===== config.mk =====
export PLATFORM = asap7
export DESIGN_NAME = counter_scheduler
export DESIGN_NICKNAME = d
export VERILOG_FILES = /design/src/rtl/counter_scheduler_pkg.sv /design/src/rtl/counter_scheduler_rr_arbiter.sv /design/src/rtl/counter_scheduler.sv
export SDC_FILE = /design/constraint.sdc
export NUM_CORES = 1
export LEC_CHECK = 0
export BUFFER_PORTS_ARGS = -buffer_cell BUFx2_ASAP7_75t_R
export CAP_MARGIN = 5
export CORE_ASPECT_RATIO = 1.5
export CORE_MARGIN = 1.2
export CORE_UTILIZATION = 47
export CORNER = TC
export DETAILED_ROUTE_END_ITERATION = 6
export PLACE_DENSITY = 0.7
export SKIP_CTS_REPAIR_TIMING = 1
export SYNTH_ARGS = -nofsm -noshare
export SYNTH_HDL_FRONTEND = slang
export SYNTH_SLANG_ARGS = --single-unit

===== constraint.sdc =====
# times in ps, capacitances in fF
create_clock -name clock -period 520 [get_ports clock]
set_clock_uncertainty 15 [all_clocks]
set_input_delay 104 -clock clock [delete_from_list [all_inputs] [get_ports clock]]
set_output_delay 104 -clock clock [all_outputs]
set_load 2 [all_outputs]

===== src/rtl/counter_scheduler_pkg.sv =====
// Shared types and helpers for the counter scheduler: FSM encoding and
// a one-hot decode helper used by the arbiter.
package counter_scheduler_pkg;

  localparam int unsigned MaxReq = 8;

  typedef enum logic [1:0] {
    IDLE = 2'd0,
    RUN  = 2'd1,
    DONE = 2'd2
  } state_e;

  // Returns a MaxReq-wide vector with bit 'index' set; callers slice to NumReq.
  function automatic logic [MaxReq-1:0] onehot(input int unsigned index,
                                               input int unsigned num_req);
    logic [MaxReq-1:0] result;
    result = '0;
    if (index < num_req) result = MaxReq'(1) << index;
    return result;
  endfunction

endpackage


===== src/rtl/counter_scheduler_rr_arbiter.sv =====
// Combinational round-robin arbiter: searches last+1, last+2, ... modulo
// NumReq and reports the first asserted request.
module rr_arbiter
  import counter_scheduler_pkg::*;
#(
  parameter int NumReq = 4,
  parameter int IdxW   = $clog2(NumReq)
) (
  input  logic [NumReq-1:0] req,
  input  logic [IdxW-1:0]   last,
  output logic              any,
  output logic [IdxW-1:0]   winner_idx,
  output logic [NumReq-1:0] winner_oh
);

  logic [IdxW-1:0]   idx;
  logic [MaxReq-1:0] oh_full;

  always_comb begin
    any        = 1'b0;
    winner_idx = '0;
    idx        = '0;
    for (int off = 1; off <= NumReq; off++) begin
      idx = IdxW'((int'(last) + off) % NumReq);
      if (!any && req[idx]) begin
        any        = 1'b1;
        winner_idx = idx;
      end
    end
    oh_full   = onehot(int'(winner_idx), NumReq);
    winner_oh = any ? oh_full[NumReq-1:0] : '0;
  end

endmodule


===== src/rtl/counter_scheduler.sv =====
// Time-shares one Size-bit up-counter among NumReq requesters: arbitrate,
// count 0..limit for the winner, then pulse done to it.
module counter_scheduler
  import counter_scheduler_pkg::*;
#(
  parameter int Size   = 5,
  parameter int NumReq = 4
) (
  input  logic                   clock,
  input  logic                   reset,
  input  logic [NumReq-1:0]      req,
  input  logic [NumReq*Size-1:0] req_limit,
  output logic [NumReq-1:0]      grant,
  output logic [NumReq-1:0]      done,
  output logic                   busy,
  output logic [Size-1:0]        count,
  output logic [1:0]             state_dbg
);

  localparam int IdxW = $clog2(NumReq);

  // Handshake: req[i] is a level held high until done[i] pulses; grant[i]
  // marks ownership while counting, and dropping req[i] while granted aborts
  // the run without a done pulse.

  state_e            state, state_n;
  logic [NumReq-1:0] grant_n, done_n;
  logic [Size-1:0]   count_n, limit_q, limit_n;
  logic [IdxW-1:0]   last, last_n;

  logic              arb_any;
  logic [IdxW-1:0]   arb_idx;
  logic [NumReq-1:0] arb_oh;
  logic [Size-1:0]   limits [NumReq];

  for (genvar i = 0; i < NumReq; i++) begin : g_limits
    assign limits[i] = req_limit[i*Size +: Size];
  end

  rr_arbiter #(.NumReq(NumReq), .IdxW(IdxW)) u_arb (
    .req       (req),
    .last      (last),
    .any       (arb_any),
    .winner_idx(arb_idx),
    .winner_oh (arb_oh)
  );

  always_ff @(posedge clock or posedge reset) begin
    if (reset) begin
      state   <= IDLE;
      grant   <= '0;
      done    <= '0;
      count   <= '0;
      limit_q <= '0;
      last    <= IdxW'(NumReq - 1);
    end else begin
      state   <= state_n;
      grant   <= grant_n;
      done    <= done_n;
      count   <= count_n;
      limit_q <= limit_n;
      last    <= last_n;
    end
  end

  // While granted, 'last' holds the current owner's index.
  always_comb begin
    state_n = state;
    grant_n = grant;
    done_n  = '0;
    count_n = count;
    limit_n = limit_q;
    last_n  = last;
    case (state)
      IDLE: begin
        if (arb_any) begin
          grant_n = arb_oh;
          limit_n = limits[arb_idx];
          count_n = '0;
          last_n  = arb_idx;
          state_n = RUN;
        end
      end
      RUN: begin
        if (!req[last]) begin
          grant_n = '0;
          count_n = '0;
          state_n = IDLE;
        end else if (count == limit_q) begin
          grant_n = '0;
          done_n  = grant;
          state_n = DONE;
        end else begin
          count_n = count + 1'b1;
        end
      end
      DONE: begin
        count_n = '0;
        state_n = IDLE;
      end
      default: begin
        grant_n = '0;
        count_n = '0;
        state_n = IDLE;
      end
    endcase
  end

  assign busy      = (state == RUN) || (state == DONE);
  assign state_dbg = state;

endmodule


==> results of run 1 <==
-- flip-flops by register name (all words and copies together) (netlist names) --
name,count
grant,4
done,4
count,5
state_dbg,2
limit_q,5
last,2
-- placed cells by master (no fill, tap or decap), drive strengths merged, types with 4 or more instances in the layout --
cell type  synthesis  routed
AO221             11      11
OA211              9       9
AO21               5       5
BUF                9      44
XOR2               6       6
OAI22              4       4
TIEHI              1      22
NAND2              5       5
XNOR2              5       5
DFFASRHQN         22      22
NOR2               5       5
INV               28      29
OR4                6       6
AND2              20      20
-- logic make-up after synthesis --
family | Yosys count | synth area share, %
compound gates | 42 | 25.7
xor+xnor | 11 | 7.90
buf+inv | 37 | 9.66
flops | 22 | 37.3
other cells | 1 | 0.196
simple gates | 46 | 19.3
-- critical path, cell delays in order (launching register included) --
cell	delay (ps)
DFFASRHQNx1	92
XOR2x2	40
OR5x1	45
OR4x2	61
INVx6	16
OR5x1	29
OA211x2	29
-- per-stage QoR --
step | setup slack (ps) | std cells
finish | 179 | 276
global route | 170 | 276
CTS | 181 | 276
detailed placement | 155 | 272
global placement | 159 | 272
floorplan | 177 | 180
-- Yosys cell counts, types with 2 or more instances --
| cell | count |
|---|---|
| XNOR2x2 | 5 |
| OR4x1 | 4 |
| BUFx6f | 2 |
| AO21x1 | 5 |
| OAI22x1 | 4 |
| OR2x2 | 2 |
| AO211x2 | 2 |
| AOI211x1 | 2 |
| OA21x2 | 2 |
| NOR2x1 | 5 |
| AND2x2 | 20 |
| OR5x1 | 2 |
| NAND2x1 | 5 |
| BUFx2 | 5 |
| DFFASRHQNx1 | 22 |
| OR4x2 | 2 |
| INVx1 | 27 |
| AND3x1 | 3 |
| AO221x1 | 11 |
| XOR2x2 | 6 |
| AOI21x1 | 3 |
| OA211x2 | 9 |
-- path summary, 6_finish.rpt --
| check | endpoint | slack, ps | cells past startpoint |
|---|---|---|---|
| worst max-delay path | count[2] | 179 | 6 |
| worst min-delay path | grant[1] | 41 | 1 |
| worst max register to register | count[2] | 179 | 6 |
| worst min register to register | grant[1] | 41 | 1 |
| max in group asynchronous | last[0] | 332 | 2 |
| min in group asynchronous | count[3] | 78 | 2 |
-- routing by layer --
metal / wire length, um / track usage (%) / share of wire (%) / vias to the layer above
M3: 236 / 13.7 / 56 / 81
M4: 34 / 2.06 / 8.1 / 18
M2: 134 / 9.90 / 32 / 844
M6: 0 / 0 / 0 / 0
M5: 14 / 2.21 / 3.3 / 0
M7: 0 / 0 / 0 / -
M1: - / - / - / 641
-- layout make-up --
type	count	share of cell area, %
Tap cell	60	6.38
Clock buffer	3	0.797
Tie cell	22	3.51
Sequential cell	22	30.4
Timing Repair Buffer	41	10.9
Multi-Input combinational cell	99	43.0
Inverter	28	4.73
Clock inverter	1	0.266
-- power groups by stage --
stage,clock [mW],combinational [mW],sequential [mW]
floorplan,0,0.136,0.0801
global route,0.0240,0.157,0.0854
CTS,0.0227,0.150,0.0839
detailed placement,0,0.150,0.0854
finish,0.0225,0.149,0.0839
global placement,0,0.148,0.0852
==> metrics, run 1 <==
Net Switching=107 uW; Worst slew margin=41.9%; Async S/R FF share, synth=100%; Total Wirelength=418 um; maximum clock frequency=2.93 GHz; Register Area=8.34 um^2; leakage power=17.4 nW; routability congestion estimate from global placement=0.481; Yosys reg bits=22; Inserted Diodes=0; Vias/cell=5.74; worst r2r src=count[0]; hold_ws=40.5 ps; Seq pwr share=32.8%; internal power=149 uW; combinational fraction of design power=58.4%; Num CTS Buffers=3; Setup crit start=count[0]; crit path DAT=roughly 360 ps; HPWL after DPL=354 um; number of port buffers=between 40 and 50; placed instance area=roughly 27 um^2; sequential fraction of the synthesis area=around 37%; synth top area cells=DFFASRHQNx1 37%, AND2x2 7.8%, AO221x1 7.2%, INVx1 5.3%, OA211x2 4.7%; Non-Filler Cell Area, Final=about 27 um^2; all-layer global routing usage=5.82%; Routed Antenna Nets=0; area of the mapped netlist=22.3 um^2; final hold vios=0; Pwr Total=256 uW; first-pass GRT wire length=a little under 700 um; Initial Utilization=49.6%; area delta synth->final=22.8%; share of layout cells above drive strength 1=44.0%; Fill cells=274; P per Cell Area=slightly above 9000 nW/um^2; TNS Setup=0 ps; largest net degree at the start of global routing=23; Sink Count=22; # setup viols final=0; switching portion of total power=between 40% and 50%; Hold Path Class=reg -> reg; fin crit share=65.6%; Remaining Overflow, GRT=0; Die Y=10.8 um; Multi-input gate area=around 12 um^2; die area=87.0 um^2; maximum VDD drop=around 3.4 mV; clock transition at the registers of the reported paths=39 ps; Max FO, Critical Path=7; Synth Warn #=1; H-tree depth=1; Initial DRC Count=44; maximum clock path buffer count=2; clock group share of total power=8.8%; Die W=8.03 um; Yosys top cell area share=a little under two fifths; Pre-antenna DRT Iters=4; Least-Margin Pin Slew=186 ps; Vias=roughly 1,600; CP startpoint kind=register; fin. max-slew vios=0; CP required=roughly 540 ps; min Tclk post-route=341 ps; mean area per synthesized cell=0.140 um^2; Skew-Pair Late Insertion Delay=48 ps; Rows=30; Main synth FF type=DFFASRHQNx1; Hold Crit Start=grant[1]; end-of-flow core utilization=between 60% and 70%; Setup crit end kind=register; kind of critical path=reg -> reg; RSZ-0062 raised after global routing=false; num ports=42; CTS tree=done; residual DRC count=0; Cells after Synth=159; synth unique cells=33; Max Cap Viol=0; core area=45.1 um^2; vias in the first global route=1,538; Final #Nets=243; drt wl/cell=1.51 um; cell taking the most area after synthesis=DFFASRHQNx1; Root Driver=BUFx2; status=complete, no violations
No activity file was read; power rests on OpenSTA's default activity.
==> inputs of run 2 (changes only) <==
PLACE_DENSITY = 0.73   (was 0.7)
clock period = 300 ps   (was 520 ps; I/O delays follow)
==> metrics, run 2 (same netlist as run 1, synthesis figures left out) <==
most frequent cells in the layout=44 x BUFx2, 33 x BUFx3, 27 x INVx1, 22 x DFFASRHQNx1, 22 x TIEHIx1; leakage power=22.3 nW (+28%); combinational fraction of design power=65.5% (+7.1 points); commonest non-fill, non-tap cell in the layout=BUFx2; Hold Path Class=in -> async; # setup viols final=1 (+1); clock transition at the registers of the reported paths=37 ps (-2 ps); TNS Setup=-2.29 ps (-2.29 ps); Vias/cell=5.78 (+0.71%); Die W=8.03 um (unchanged); switching portion of total power=38.9% (-2.9 points); hold_ws=22.2 ps (-18.3 ps); Vias=1,786 (+13%); die area=87.0 um^2 (unchanged); maximum clock path buffer count=2 (unchanged); final hold vios=0 (unchanged); Pwr Total=510 uW (+100%); CTS tree=done; fin crit share=101% (+35 points); largest net degree at the start of global routing=17 (-26%); failing checks=setup timing; Net Switching=199 uW (+86%); Sink Count=22 (unchanged); Max FO, Critical Path=5 (-2); maximum VDD drop=7.35 mV (+110%); P per Cell Area=16,800 nW/um^2 (+80%); Routed Antenna Nets=0 (unchanged); Seq pwr share=25.3% (-7.5 points); CP startpoint kind=register; Setup crit end kind=register; CP required=321 ps (-221 ps); area delta synth->final=36.2%; HPWL after DPL=424 um (+20%); Initial DRC Count=35 (-20%); num ports=42 (unchanged); Skew-Pair Late Insertion Delay=48 ps (about the same); status=complete, but fails checks; Num CTS Buffers=3 (unchanged); clock group share of total power=9.2% (+0.4 points); Inserted Diodes=0 (unchanged); internal power=312 uW (+110%); kind of critical path=reg -> reg; drt wl/cell=1.60 um (+5.3%); maximum clock frequency=3.31 GHz (+13%); Root Driver=BUFx2; Total Wirelength=493 um (+18%); number of port buffers=41 (unchanged); min Tclk post-route=302 ps (-38.7 ps); vias in the first global route=1,788 (+16%); routability congestion estimate from global placement=0.507 (+5.2%); Pre-antenna DRT Iters=6 (+2); setup ws final=-2.29 ps (-181 ps); Max Cap Viol=0 (unchanged); RSZ-0062 raised after global routing=true; residual DRC count=0 (unchanged); all-layer global routing usage=6.80% (+0.98 points); H-tree depth=1 (unchanged); Remaining Overflow, GRT=0 (unchanged); Rows=30 (unchanged); Final #Nets=276 (+14%); core area=45.1 um^2 (unchanged); Initial Utilization=49.6% (unchanged); share of layout cells above drive strength 1=51.4% (+7.4 points); crit path DAT=324 ps (-40 ps); Fill cells=237 (-14%); Die Y=10.8 um (unchanged); Worst slew margin=57.4% (+15 points); first-pass GRT wire length=786 um (+15%); Largest regs=count: 5 flops, limit_q: 5 flops; fin. max-slew vios=0 (unchanged); Least-Margin Pin Slew=136 ps (-49.5 ps)
## run 2: final timing paths
kind / start / endpoint / slack, ps / cells past startpoint
hold reg to reg: grant[3] / grant[3] / 41 / 1
min in group clock: grant[3] / grant[3] / 41 / 1
setup reg to reg: count[1] / count[2] / -2 / 6
setup / recovery: count[1] / count[2] / -2 / 6
max in group asynchronous: reset / limit_q[0] / 170 / 3
hold / removal: reset / count[3] / 22 / 2
## run 2: per-stage QoR
| stage | instance area, um^2 | setup slack, ps | utilization, % | std cells |
|---|---|---|---|---|
| 6_report | 30.4 | -2.29 | 67.5 | 309 |
| 5_1_grt | 30.4 | -6.91 | 67.5 | 309 |
| 4_1_cts | 30.0 | 0.214 | 66.5 | 304 |
| 3_5_place_dp | 29.6 | 0.242 | 65.7 | 300 |
| 3_3_place_gp | 29.6 | 5.58 | 65.7 | 300 |
| 2_1_floorplan | 23.3 | -11.4 | - | 180 |
## run 2: critical path, cell delays in order (launching register included)
cell and delay, ps:
DFFASRHQNx1 73, XOR2x2 32, OR5x1 49, OR4x2 57
INVx6 12, OR5x1 25, OA211x2 28
## run 2: power by group through the flow
stage	Combinational [mW]	Sequential (mW)	Clock, mW
3_5_place_dp	0.327	0.132	0
3_3_place_gp	0.322	0.130	0
5_1_grt	0.349	0.131	0.0502
4_1_cts	0.328	0.129	0.0475
6_report	0.334	0.129	0.0471
2_1_floorplan	0.236	0.139	0
## run 2: final cells by class
cell class / count / area, um^2 / share of cell area [%]
Inverter: 28 / 1.30 / 4.27
Clock buffer: 4 / 0.394 / 1.29
Tap cell: 60 / 1.75 / 5.75
Tie cell: 22 / 0.962 / 3.16
Timing Repair Buffer: 74 / 5.88 / 19.3
Sequential cell: 22 / 8.34 / 27.4
Multi-Input combinational cell: 99 / 11.8 / 38.8
## run 2: per-layer routing
metal,routed length [um],GRT usage (%),vias to the layer above
M3,283,16.7,107
M6,0,0,0
M5,22,2.80,0
M2,150,11.5,947
M1,-,-,707
M7,0,0,-
M4,36,1.38,25
